<file path="src/rtl/fir_block_sequencer.sv">
// fir_block_sequencer: runs one block of samples through an external moving-sum FIR.
// Clears the delay line, feeds block_len samples plus TAP_SIZE-1 zeros, and forwards every output.
`default_nettype none

module fir_block_sequencer #(
    parameter int TAP_SIZE = 4,
    parameter int WIDTH    = 16,
    parameter int LEN_W    = 12,
    localparam int OUT_W   = WIDTH + $clog2(TAP_SIZE)
) (
    input  logic             clk,
    input  logic             reset,
    input  logic             start,
    input  logic [LEN_W-1:0] block_len,
    output logic             busy,
    output logic             done,
    output logic             err,
    input  logic             s_valid,
    output logic             s_ready,
    input  logic [WIDTH-1:0] s_data,
    output logic             fir_reset,
    output logic             fir_in_valid,
    output logic [WIDTH-1:0] fir_in,
    input  logic             fir_out_valid,
    input  logic [OUT_W-1:0] fir_out,
    output logic             m_valid,
    output logic [OUT_W-1:0] m_data,
    output logic             m_last
);

    localparam int CNT_W = LEN_W + 1;
    localparam int FL_W  = $clog2(TAP_SIZE) + 1;

    typedef enum logic [2:0] {
        S_IDLE  = 3'd0,
        S_CLEAR = 3'd1,
        S_FEED  = 3'd2,
        S_FLUSH = 3'd3,
        S_DRAIN = 3'd4,
        S_DONE  = 3'd5
    } state_t;

    state_t            state;
    state_t            state_nxt;
    logic [LEN_W-1:0]  len;
    logic [CNT_W-1:0]  in_cnt;
    logic [CNT_W-1:0]  out_cnt;
    logic [FL_W-1:0]   flush_cnt;

    logic              handshake;
    logic              last_in;
    logic              out_hit;
    logic [CNT_W-1:0]  total_out;

    assign total_out = {1'b0, len} + CNT_W'(TAP_SIZE - 1);
    assign handshake = (state == S_FEED) && s_valid;
    assign last_in   = handshake && ((in_cnt + CNT_W'(1)) == {1'b0, len});
    // FIR outputs are only forwarded while a block is in flight.
    assign out_hit   = busy && fir_out_valid;

    always_comb begin
        state_nxt    = state;
        busy         = 1'b0;
        done         = 1'b0;
        s_ready      = 1'b0;
        fir_in_valid = 1'b0;
        fir_in       = '0;
        // The delay line is held clear for as long as reset is asserted.
        fir_reset    = ~reset;

        case (state)
            S_IDLE: begin
                if (start) begin
                    state_nxt = (block_len != '0) ? S_CLEAR : S_DONE;
                end
            end
            S_CLEAR: begin
                busy      = 1'b1;
                fir_reset = 1'b1;
                state_nxt = S_FEED;
            end
            S_FEED: begin
                busy    = 1'b1;
                s_ready = 1'b1;
                if (s_valid) begin
                    fir_in_valid = 1'b1;
                    fir_in       = s_data;
                end
                if (last_in) begin
                    state_nxt = (TAP_SIZE > 1) ? S_FLUSH : S_DRAIN;
                end
            end
            S_FLUSH: begin
                busy         = 1'b1;
                fir_in_valid = 1'b1;
                if (flush_cnt == FL_W'(1)) begin
                    state_nxt = S_DRAIN;
                end
            end
            S_DRAIN: begin
                busy = 1'b1;
                if (m_last) begin
                    state_nxt = S_DONE;
                end
            end
            S_DONE: begin
                done      = 1'b1;
                state_nxt = S_IDLE;
            end
            default: begin
                state_nxt = S_IDLE;
            end
        endcase
    end

    assign err = start && busy;

    always_ff @(posedge clk or negedge reset) begin
        if (!reset) begin
            state <= S_IDLE;
        end else begin
            state <= state_nxt;
        end
    end

    always_ff @(posedge clk or negedge reset) begin
        if (!reset) begin
            len       <= '0;
            in_cnt    <= '0;
            flush_cnt <= '0;
        end else begin
            if (state == S_IDLE && start && block_len != '0) begin
                len    <= block_len;
                in_cnt <= '0;
            end else if (handshake) begin
                in_cnt <= in_cnt + CNT_W'(1);
            end

            if (last_in) begin
                flush_cnt <= FL_W'(TAP_SIZE - 1);
            end else if (state == S_FLUSH) begin
                flush_cnt <= flush_cnt - FL_W'(1);
            end
        end
    end

    always_ff @(posedge clk or negedge reset) begin
        if (!reset) begin
            out_cnt <= '0;
            m_valid <= 1'b0;
            m_data  <= '0;
            m_last  <= 1'b0;
        end else begin
            m_valid <= out_hit;
            m_data  <= out_hit ? fir_out : '0;
            m_last  <= out_hit && ((out_cnt + CNT_W'(1)) == total_out);
            if (state == S_IDLE) begin
                out_cnt <= '0;
            end else if (out_hit) begin
                out_cnt <= out_cnt + CNT_W'(1);
            end
        end
    end

endmodule

`default_nettype wire

</file>
<file path="config.mk">
export PLATFORM = ihp-sg13g2
export DESIGN_NAME = fir_block_sequencer
export DESIGN_NICKNAME = d
export VERILOG_FILES = /design/src/rtl/fir_block_sequencer.sv
export SDC_FILE = /design/constraint.sdc
export NUM_CORES = 1
export LEC_CHECK = 0
export BUFFER_PORTS_ARGS = -buffer_cell sg13g2_buf_2
export CAP_MARGIN = 10
export CORE_MARGIN = 20
export CORE_UTILIZATION = 60
export DETAILED_ROUTE_END_ITERATION = 12
export HOLD_SLACK_MARGIN = 0.03
export PLACE_DENSITY = 0.88
export SLEW_MARGIN = 25
export SYNTH_ARGS = -nofsm -noshare
export SYNTH_HDL_FRONTEND = slang
export SYNTH_SLANG_ARGS = --single-unit
</file>
<file path="constraint.sdc">
create_clock -name clk -period 2.7 [get_ports clk]
set_input_delay 0.27 -clock clk [delete_from_list [all_inputs] [get_ports clk]]
set_output_delay 0.27 -clock clk [all_outputs]
set_load 0.05 [all_outputs]
</file>
Yosys cells after proc, flatten, opt, wreduce, memory -nomap -nowiden
Cells that the tools add are included.

operators by class
  equality and inequality tests = 12
  divide/modulo/power cells = 0
  bitwise operators = 1
  shift-type cells = 0
  add/sub/neg operators = 4
  reduce and logical (&&, ||, !) cells = 14
  magnitude comparators = 0
  muxes and demuxes = 21
  multiply operators = 0

operators with widths
  operator                                             number
  2-to-1 mux 13 bit                                    4
  2-to-1 mux 16 bit                                    2
  adder 13 x 1 -> 13 bit, second input constant        2
  2-to-1 mux 3 bit                                     7
  2-to-1 mux 18 bit                                    1
  one-hot mux 3 bit (5 select lines)                   1
  adder 12 x 2 -> 13 bit, second input constant        1
  equality test 13 x 12 -> 1 bit                       1
  equality test 13 bit                                 1
  nonzero test 12 bit                                  1
  != test 2 bit, second input constant                 4
  logical AND 1 bit                                    7
  equality test 3 x 1 -> 1 bit, second input constant  2
  equality test 3 x 2 -> 1 bit, second input constant  2
  equality test 3 bit, second input constant           2
  nonzero test 2 bit                                   3
  2-to-1 mux 1 bit                                     5
  AND reduction 4 bit                                  1
  OR reduction 4 bit                                   1
  logical NOT 3 bit                                    1
  subtractor 3 x 1 -> 3 bit, second input constant     1
  one-hot mux 1 bit (2 select lines)                   1
  inverter 1 bit                                       1

storage, ports and cells
  bits of input ports = 51
  ROM bits = 0
  bits in latches = 0
  memories kept = 0
  bits in writable memories = 0
  register bits after elaboration = 64
  output and inout port bits = 42
  word-level logic and storage cells = 60

Longest topological paths before layout
Gate-level depths: netlist of run 1.

  depth in word-level cells = 6
  gate-level depth with buffers = 9
  mapped depth without buffers = 7

Worst setup path after synthesis of run 1
No wires, ideal clock.

  kind = register to register
  from = register state[1]
  to = register m_last
  slack = 1246 ps
  arrival = 1334 ps
  buffers on the path = 1
  cell stages (with the launch flop) = 9
  library setup time = 120 ps
  required time = 2580 ps
  clock period less this slack = 1454 ps
  cell sequence = dfrbpq_1 > buf_1 > nor2_2 > xnor2_1 > nand2_1 > inv_2 > nand4_1 > nor3_1 > and4_1

on the way
  word-level cells in the longest chain between the ends = 5
  elaborated cells on any way between the ends = 8
  those cells by class = eq/ne: 4; mux: 1; reduce/logical: 3

ends and longest elaborated chain
  element                                               line  text
  start: declaration                                    43    state_t state;
  start signal: assignment                              122   state <= state_nxt;
  equality test 3 x 2 -> 1 bit (tied with other cells)  71    case (state)
  OR reduction 4 bit (no source line) *                 -
  2-to-1 mux 1 bit *                                    71
  via busy                                              15    output logic busy,
  logical AND 1 bit *                                   59    assign out_hit = busy && fir_out_valid;
  logical AND 1 bit *                                   156   m_last <= out_hit && ((out_cnt + CNT_W'(1)) == total_out);
  end signal: assignment                                156
  end: declaration                                      28    output logic m_last

The timed path passes the listed nets; every way through them passes the cells marked *.
A chain may end at the register's enable or synchronous reset.

Worst setup path in the final report of run 1
  from = register state[2]
  to = output fir_in[13]

on the way
  word-level cells in the longest chain between the ends = 2

ends and longest elaborated chain
  element                       line  text
  equality test 3 x 2 -> 1 bit  71
  2-to-1 mux 16 bit             71
  end: declaration              23    output logic [WIDTH-1:0] fir_in,

No other way between the ends.

==> results of run 1 <==
## worst max-delay path by stage
stage,slack [ns],start,cells after the start,endpoint
after global routing,0.57,state[2],6,fir_in[6]
after CTS,0.73,state[2],6,fir_in[6]
final,0.77,state[2],6,fir_in[13]
after global placement,1.13,s_valid,7,fir_in[10]
after detailed placement,1.08,s_valid,7,fir_in[6]
after floorplan,1.25,state[1],8,m_last
## flip-flops by register name, indices dropped and copies added (netlist names)
register	flops
len	12
state	3
in_cnt	13
m_last	1
m_data	18
m_valid	1
out_cnt	13
flush_cnt	3
## cell usage after synthesis
library cell / number / area share, %
nand3_1: 16 / 2.1
nand3b_1: 7 / 1.3
a22oi_1: 9 / 1.4
mux2_1: 11 / 2.9
or4_1: 3 / 0.62
nand2_1: 25 / 2.6
inv_1: 11 / 0.86
inv_2: 1 / 0.10
nand2b_1: 6 / 0.78
nor2b_1: 11 / 1.4
buf_1: 27 / 2.8
buf_4: 7 / 1.5
nand4_1: 10 / 1.6
nor2_1: 34 / 3.5
nor2_2: 1 / 0.16
nor3_1: 10 / 1.3
nor4_1: 5 / 0.78
or2_1: 4 / 0.52
o21ai_1: 42 / 5.5
and4_1: 9 / 1.9
nor4_2: 2 / 0.62
buf_2: 8 / 1.0
xor2_1: 14 / 2.9
a21oi_1: 17 / 2.2
buf_8: 4 / 1.4
and2_1: 47 / 6.1
xnor2_1: 20 / 4.2
dfrbpq_1: 64 / 45
and3_1: 9 / 1.6
a221oi_1: 7 / 1.5
## power groups by stage
stage	combinational, W	sequential (W)	clock [W]
3_5_place_dp	0.00121	0.00180	0
6_report	0.00121	0.00179	0.000705
4_1_cts	0.00122	0.00179	0.000716
5_1_grt	0.00131	0.00181	0.000755
3_3_place_gp	0.00116	0.00179	0
2_1_floorplan	0.000913	0.00181	0
## through the flow
stage,hold WS [ns],area (sq um),total power [W],instances,util [%]
after global routing,0.0561,7970,0.00388,537,72.7
after global placement,0.306,7580,0.00295,520,69.1
after detailed placement,0.313,7580,0.00301,520,69.1
after CTS,0.0723,7970,0.00372,537,72.7
final,0.0857,7970,0.00371,537,72.7
after floorplan,0.284,6970,0.00272,441,-
## cell families (layout without fill, tap and decap cells)
logic type	after synthesis	after routing
DFF	64	64
AOI/OAI and AO/OA	75	75
buffers and inverters	58	154
and+or+nand+nor	199	199
muxes	11	11
xor gates and xnor gates	34	34
## per-layer routing
layer   track usage (%)  part of all wire (%)  wire (um)
Metal5                0                     0          0
Metal4                0                   3.9        550
Metal3             12.5                    39       5400
Metal2             25.4                    58       8070
## area by class of cell
cell class                      instances  area (sq um)  area share [%]
Multi-Input combinational cell        319          3300            41.4
Inverter                               12          67.1           0.842
Sequential cell                        64          3140            39.3
Clock buffer                           17           392            4.92
Timing Repair Buffer                  125          1070            13.5
==> flow_summary.ini, run 1 <==
[run_status]
run_status = finished, violations left
violations = fanout limit

[sta]
skew_ns = 0.00338
max_freq_mhz = 517
tightest_slew_ns = 0.420
timing_max_transition_violations_final = 0
hold_viol = 0
setup_tns_ns = 0
drv_fanout = 1
setup_violations = 0
final.setup.worst_slack_ns = 0.767
layout_min_cycle_time_ns = 1.93
period_share_pct = 71.6
rsz0062_at_grt = false
relSlewSlack_pct = 83.3

[synth]
synth_cell_types = 30
synth_xor_area_share_pct = 7.08
synth-compound-area-share_pct = 10.5
synth_seq_cells = 64
yosys_warnings = 1
muxShareOfSynthArea_pct = 2.86
syn_inst = 441
synth_fp_nets = 492
synth_area_per_cell_sq_um = 15.8
synth_comb_area_leader = simple AND/OR/NAND/NOR gates
seq_area_frac_synth_pct = 45.0
yosys.area_share.simple_pct = 26.9
synth_area_sq_um = 6970

[worst_setup_path]
worstSetupStartpointType = flip-flop
crit_path_max_incr_delay_ns = 0.32
timing.rr.start = state[0]
cp-end-kind = output pin
cp.required_ns = 2.43
r2r_cells = 8
setup.worst_path.class = reg2out
crit_slowest_cell = nor3_1
critical_path_peak_fanout = 8
cp_top_family = simple AND/OR/NAND/NOR gates
path_cells = nand2b_1 > nor3_1 > buf_1 > buf_1 > and2_1 > buf_2
r2r_slack_ns = 1.07
path_buf_inv = 3
reg2reg_to = m_data[10]
crit_arrival_ns = 1.66
cp_common_cell = buf_1

[finish]
layout-drive-gt1-share_pct = 21.0
syn_to_final_growth_pct = 14.4
fin_nets = 590
fillers = 510
layout_common_cells = 92 x buf_2, 64 x dfrbpq_1, 47 x and2_1
final_common_cell = buf_2
antenna_cells = 0

[global_route]
grt_first_pass_wirelength_mm = 22.0
grt-ovfl-total = 0
grt_max_degree = 17
grt.total_usage_pct = 9.06
grt_pass1_vias = 3230
antenna_found_initial = 0

[pwr]
power.clock.fraction_pct = 19.0
sw_frac_of_total_pct = 32.1
seqPwrFrac_pct = 48.3
p_leak_nw = 236
power_density_nw_per_um2 = 465
internal_power_w = 0.00252
p_sw_w = 0.00119
power_frac_comb_pct = 32.7
vdd_drop_max_mv = 4.51

[worst_hold_path]
min_to = m_data[3]
hold_depth = 2
min_from = fir_out[3]
hp-class = in2reg

[clock_network]
ctsHoldBuffers = 0
cts-resized-gates = 0
clk_pin_slew_ns = 0.03
clk-insertion-delay-late_ns = 0.33
cts_sinks = 64
cts_setup_buffers = 0
cts_buffers = 17
cts_tree = done
h-tree-depth = 4
root_buffer = buf_4
cts_buffer_depth = 2

[job]
cap_violations = 0

[routing]
antenna_left = 0
wl_per_cell_um = 26.1
routed_wl_mm = 14.0
drc = 0
drt_iter0_drc = 207
dr.pass1.iters = 4
via_per_inst = 6.10
vias = 3275

[floorplan]
initial_utilization_pct = 63.5
die_h_um = 148
die_w_um = 148
die_area_sq_um = 21800
rows = 27
io-pin-count = 93
core_sq_um = 11000
taps = 0

[place]
place_congestion = 0.531
dpl_worst_slack_ns = 1.08
hpwlAfterDp_mm = 11.2
io_buffer_count = 92
No activity file was read; power rests on OpenSTA's default activity.
==> inputs of run 2 (changes only) <==
- CORE_UTILIZATION: 60 -> 56
- PLACE_DENSITY: 0.88 -> 0.83
- clock period: 2.7 -> 1.9 ns (I/O delays scaled with it)
==> run 2 against run 1 <==
Compared with the run above:
- the flow still finishes with violations (fanout limit)
- non-clock buffer count increased by 26
- highest routed layer unchanged
- sequential share of layout area decreased by 2.0 points
- combinational power increased by 45%
- largest cell class unchanged
==> flow_summary.ini, run 2 (synthesis results as in run 1) <==
[run_status]
run_status = finished, violations left
violations = fanout limit

[worst_hold_path]
hp-class = in2reg

[routing]
routed_wl_mm = 14.8
drc = 0
via_per_inst = 6.21
antenna_left = 0
dr.pass1.iters = 4
drt_iter0_drc = 334
vias = 3499
wl_per_cell_um = 26.4

[pwr]
vdd_drop_max_mv = 7.90
p_sw_w = 0.00170
p_leak_nw = 270
internal_power_w = 0.00361
power_frac_comb_pct = 33.1
sw_frac_of_total_pct = 32.0
seqPwrFrac_pct = 48.0
power.clock.fraction_pct = 18.9
power_density_nw_per_um2 = 632

[floorplan]
io-pin-count = 93
initial_utilization_pct = 59.1
core_sq_um = 11800
rows = 28
taps = 0
die_h_um = 152
die_w_um = 152
die_area_sq_um = 23000

[worst_setup_path]
cp-end-kind = output pin
timing.rr.start = out_cnt[0]
cp.required_ns = 1.71
path_cells = nand2b_1 > nor3_1 > buf_1 > and2_1 > buf_2
worstSetupStartpointType = flip-flop
critical_path_peak_fanout = 8
crit_path_max_incr_delay_ns = 0.34
worstSetupEndpoint = fir_in[9]
r2r_cells = 8
r2r_slack_ns = 0.27
crit_arrival_ns = 1.54
reg2reg_to = m_last
setup.worst_path.class = reg2out
crit_slowest_cell = nor3_1
critPathLaunch = state[2]

[clock_network]
clk-insertion-delay-late_ns = 0.34
cts_tree = done
clk_pin_slew_ns = 0.03
h-tree-depth = 4
cts_sinks = 64
cts-resized-gates = 0
cts_buffer_depth = 2
root_buffer = buf_4
cts_buffers = 17

[sta]
drv_fanout = 1
rsz0062_at_grt = false
period_share_pct = 91.0
max_freq_mhz = 578
hold_viol = 0
setup_violations = 0
skew_ns = 0.00732
tightest_slew_ns = 0.400
timing_max_transition_violations_final = 0
relSlewSlack_pct = 84.1
layout_min_cycle_time_ns = 1.73
holdWs_ns = 0.0590
setup_tns_ns = 0

[finish]
final_common_cell = buf_2
top_regs = m_data x18, in_cnt x13, out_cnt x13
largest_reg_flops = 18
layout-drive-gt1-share_pct = 20.8
antenna_cells = 0
layout_common_cells = 96 x buf_2, 64 x dfrbpq_1, 47 x and2_1
syn_to_final_growth_pct = 20.4
top_register = m_data
fin_nets = 616

[place]
place_congestion = 0.533
hpwlAfterDp_mm = 11.0
io_buffer_count = 92

[global_route]
antenna_found_initial = 0
grt_first_pass_wirelength_mm = 23.2
grt-ovfl-total = 0
grt_pass1_vias = 3436
grt_max_degree = 17
grt.total_usage_pct = 8.80

[job]
cap_violations = 0
-- run 2: final cells by class --
class,instances,area (sq um)
Sequential cell,64,3140
Fill cell,549,3390
Timing Repair Buffer,151,1500
Inverter,12,67.1
Multi-Input combinational cell,319,3300
Clock buffer,17,392
-- run 2: metrics by stage --
step	worst slack, ns	util (%)	cells	power (W)	cell area (sq um)
after floorplan	0.446	-	441	0.00387	6970
after global placement	0.405	64.4	521	0.00421	7600
after detailed placement	0.331	64.4	521	0.00427	7600
after CTS	0.112	70.7	559	0.00531	8330
after global routing	0.00425	71.2	563	0.00555	8400
final	0.171	71.2	563	0.00531	8400
-- run 2: worst min path at each step --
stage / from / endpoint / slack (ns) / cells after the start
after floorplan: fir_out[0] / m_data[0] / 0.28 / 1
after global placement: out_cnt[3] / out_cnt[3] / 0.32 / 2
after detailed placement: out_cnt[12] / out_cnt[12] / 0.32 / 1
after CTS: block_len[5] / len[5] / 0.04 / 2
after global routing: block_len[6] / len[6] / 0.05 / 2
final: block_len[6] / len[6] / 0.06 / 2
-- run 2: routing by layer --
| metal | vias to the layer above | routed length [um] | GRT usage, % |
|---|---|---|---|
| Metal5 | - | 0 | 0 |
| Metal4 | 0 | 494 | 0 |
| Metal3 | 119 | 5590 | 11.9 |
| Metal2 | 1575 | 8760 | 24.9 |
| Metal1 | 1805 | - | - |
-- run 2: power by group through the flow --
stage | clock, W | sequential, W | combinational [W]
final | 0.00100 | 0.00255 | 0.00176
after detailed placement | 0 | 0.00256 | 0.00171
after CTS | 0.00101 | 0.00255 | 0.00175
after floorplan | 0 | 0.00257 | 0.00130
after global placement | 0 | 0.00255 | 0.00167
after global routing | 0.00106 | 0.00258 | 0.00190
-- run 2: timing repair --
item | 4_1_cts | 5_1_grt
setup endpoints to repair | 0 | 0
hold endpoints to repair | 21 | 4
hold buffers | 21 | 4
setup buffers | 0 | 0
-- run 2: critical path, delay by kind of cell, from the launching register on --
family	cells	cell delay (ns)
and+or+nand+nor	3	0.60
buffers and inverters	2	0.38
DFF	1	0.24
==> inputs of run 3 (changes only) <==
- ABC_AREA: unset -> 1
- CORE_UTILIZATION: 56 -> 54
- PLACE_DENSITY: 0.83 -> 0.82
==> run 3 against run 2 <==
Compared with the run above:
- the flow still finishes with violations (fanout limit)
- synthesized cell count down 7.9%
- clock power about the same
- combinational power is 7% lower
- count of clock-buffer cells in the layout stayed put
- sequential power decreased by 3%
- die area down 6.0%
- area after synthesis down 11%
- via count is 9.5% lower
- power fell by 4.0%
- largest cell class is now sequential cells
- largest power group unchanged
==> flow_summary.ini, run 3 <==
[run_status]
run_status = finished, violations left
violations = fanout limit

[synth]
yosys-top-cells-area = dfrbpq_1 51%, nand2_1 8.9%, xnor2_1 7.1%, nor2b_1 6.2%, o21ai_1 4.1%
synthTopCellsByCount = 76 x nand2_1, 64 x dfrbpq_1, 43 x inv_1
synth.most_common_cell = nand2_1
synth_area_per_cell_sq_um = 15.2
yosysTopAreaCellShare_pct = 50.8
synth_cell_types = 23
synth_fp_nets = 457
synth_ff_type = dfrbpq_1
synth_area_leader_cell = dfrbpq_1
seq_area_frac_synth_pct = 50.8
synth_seq_cells = 64
yosys_warnings = 1
syn_inst = 406
synth_area_sq_um = 6170

[place]
place_congestion = 0.607
io_buffer_count = 92
hpwlAfterDp_mm = 10.1
place_area_sq_um = 7130
dpl_worst_slack_ns = 0.152

[sta]
rsz0062_at_grt = true
skew_ns = 0.00836
setup_violations = 0
period_share_pct = 91.7
timing_max_transition_violations_final = 0
layout_min_cycle_time_ns = 1.74
relSlewSlack_pct = 90.5
drv_fanout = 1
tightest_slew_ns = 0.239
final.setup.worst_slack_ns = 0.158
hold_viol = 0
max_freq_mhz = 574

[worst_setup_path]
cp.required_ns = 2.11
cp-end-kind = flip-flop
crit_path_max_incr_delay_ns = 0.23
setup.worst_path.class = reg2reg
path_cells = nand2_2 > inv_1 > nand2_2 > nor2_2 > nand4_1 > nand2b_2 > nor2_2 > nand4_1 > buf_2 > xor2_1 > nand2_1 > nand3_1 > nand2_1 > nor2b_1
critical_path_peak_fanout = 4
worstSetupStartpointType = flip-flop
crit_slowest_cell = dfrbpq_1
crit_arrival_ns = 1.95

[routing]
drt_iter0_drc = 211
routed_wl_mm = 13.7
drc = 0
antenna_left = 0
wl_per_cell_um = 24.7
dr.pass1.iters = 4
vias = 3166
via_per_inst = 5.73

[clock_network]
h-tree-depth = 4
cts_buffer_depth = 2
cts_buffers = 17
clk-insertion-delay-late_ns = 0.33
root_buffer = buf_4
cts_sinks = 64
cts_tree = done
clk_pin_slew_ns = 0.03

[pwr]
vdd_drop_max_mv = 9.55
p_sw_w = 0.00160
sw_frac_of_total_pct = 31.4
power.clock.fraction_pct = 19.5
p_leak_nw = 243
seqPwrFrac_pct = 48.4
internal_power_w = 0.00350
finalPower_w = 0.00510
power_frac_comb_pct = 32.0
power_density_nw_per_um2 = 648

[floorplan]
die_w_um = 147
io-pin-count = 93
rows = 27
taps = 0
die_area_sq_um = 21600
initial_utilization_pct = 56.8
core_sq_um = 10900
die_h_um = 147

[global_route]
grt_pass1_vias = 3182
grt.total_usage_pct = 8.83
grt-ovfl-total = 0
antenna_found_initial = 0
grt_max_degree = 17
grt_first_pass_wirelength_mm = 21.1

[finish]
layout-drive-gt1-share_pct = 23.0
syn_to_final_growth_pct = 27.3
fin_area_sq_um = 7860
largest_reg_flops = 18
fin_nets = 606
antenna_cells = 0
final_common_cell = buf_2
final_util_pct = 72.3
top_register = m_data
top_regs = m_data x18, in_cnt x13, out_cnt x13
layout_common_cells = 97 x buf_2, 76 x nand2_1, 64 x dfrbpq_1

[worst_hold_path]
hp-class = in2reg

[job]
cap_violations = 0
==> run 3: changes by cell type in the layout (fill, tap and decap cells not counted), moves of 10 or more <==
cell,before,now
and2_1,47,0
inv_1,11,43
nand2_1,25,76
nor2b_1,11,41
o21ai_1,42,28
xnor2_1,20,30
==> run 3: cell type report <==
class	count	area [sq um]
Clock buffer	17	392
Inverter	43	234
Fill cell	507	3020
Sequential cell	64	3140
Timing Repair Buffer	141	1360
Multi-Input combinational cell	288	2730
==> run 3: power by group through the flow <==
stage	logic [W]	registers, W	clock network [W]
detailed placement	0.00158	0.00248	0
global route	0.00178	0.00249	0.00107
global placement	0.00153	0.00246	0
floorplan	0.000980	0.00261	0
finish	0.00163	0.00247	0.000995
CTS	0.00161	0.00246	0.00100
==> run 3: path summary, 6_finish.rpt <==
kind / cells past startpoint / slack, ns / from / to
max in group asynchronous: 4 / 1.21 / reset / in_cnt[1]
max reg2reg: 14 / 0.16 / out_cnt[0] / m_last
min in group asynchronous: 2 / 0.23 / reset / m_data[9]
min reg2reg: 2 / 0.31 / in_cnt[12] / in_cnt[12]
max: 14 / 0.16 / out_cnt[0] / m_last
min: 3 / 0.05 / block_len[3] / len[3]
==> run 3: cells by family after synthesis <==
group	count (synthesis)	share of synthesized area (%)
multiplexers	3	0.882
XOR/XNOR	38	8.93
AND/OR/NAND/NOR	202	27.6
AO/OA/AOI/OAI	45	6.70
flip-flops	64	50.8
buffers and inverters	54	5.08
==> run 3: per-stage QoR <==
stage,cells,TNS (ns),hold WS [ns]
floorplan,406,0,0.276
global placement,513,0,0.292
detailed placement,513,0,0.299
CTS,548,0,0.0418
global route,553,-0.0160,0.0353
finish,553,0,0.0517
==> run 3: repair_timing <==
action,in CTS,in global routing
setup endpoints to repair,0,7
hold endpoints to repair,18,0
hold buffers,18,0
gates resized for setup,0,2
setup buffers,0,5
==> run 3: critical path, delay by kind of cell, from the launching register on <==
family / cells / cell delay [ns]
xor+xnor: 1 / 0.14
flops: 1 / 0.23
simple gates: 11 / 1.07
buf+inv: 2 / 0.17
==> run 3: per-layer routing <==
metal   vias to the layer above  track usage (%)  wire length [um]
Metal4                        2            0.107               706
Metal3                      107             12.7              5460
Metal2                     1411             23.9              7490
Metal5                        -                0                18
Metal1                     1646                -                 -
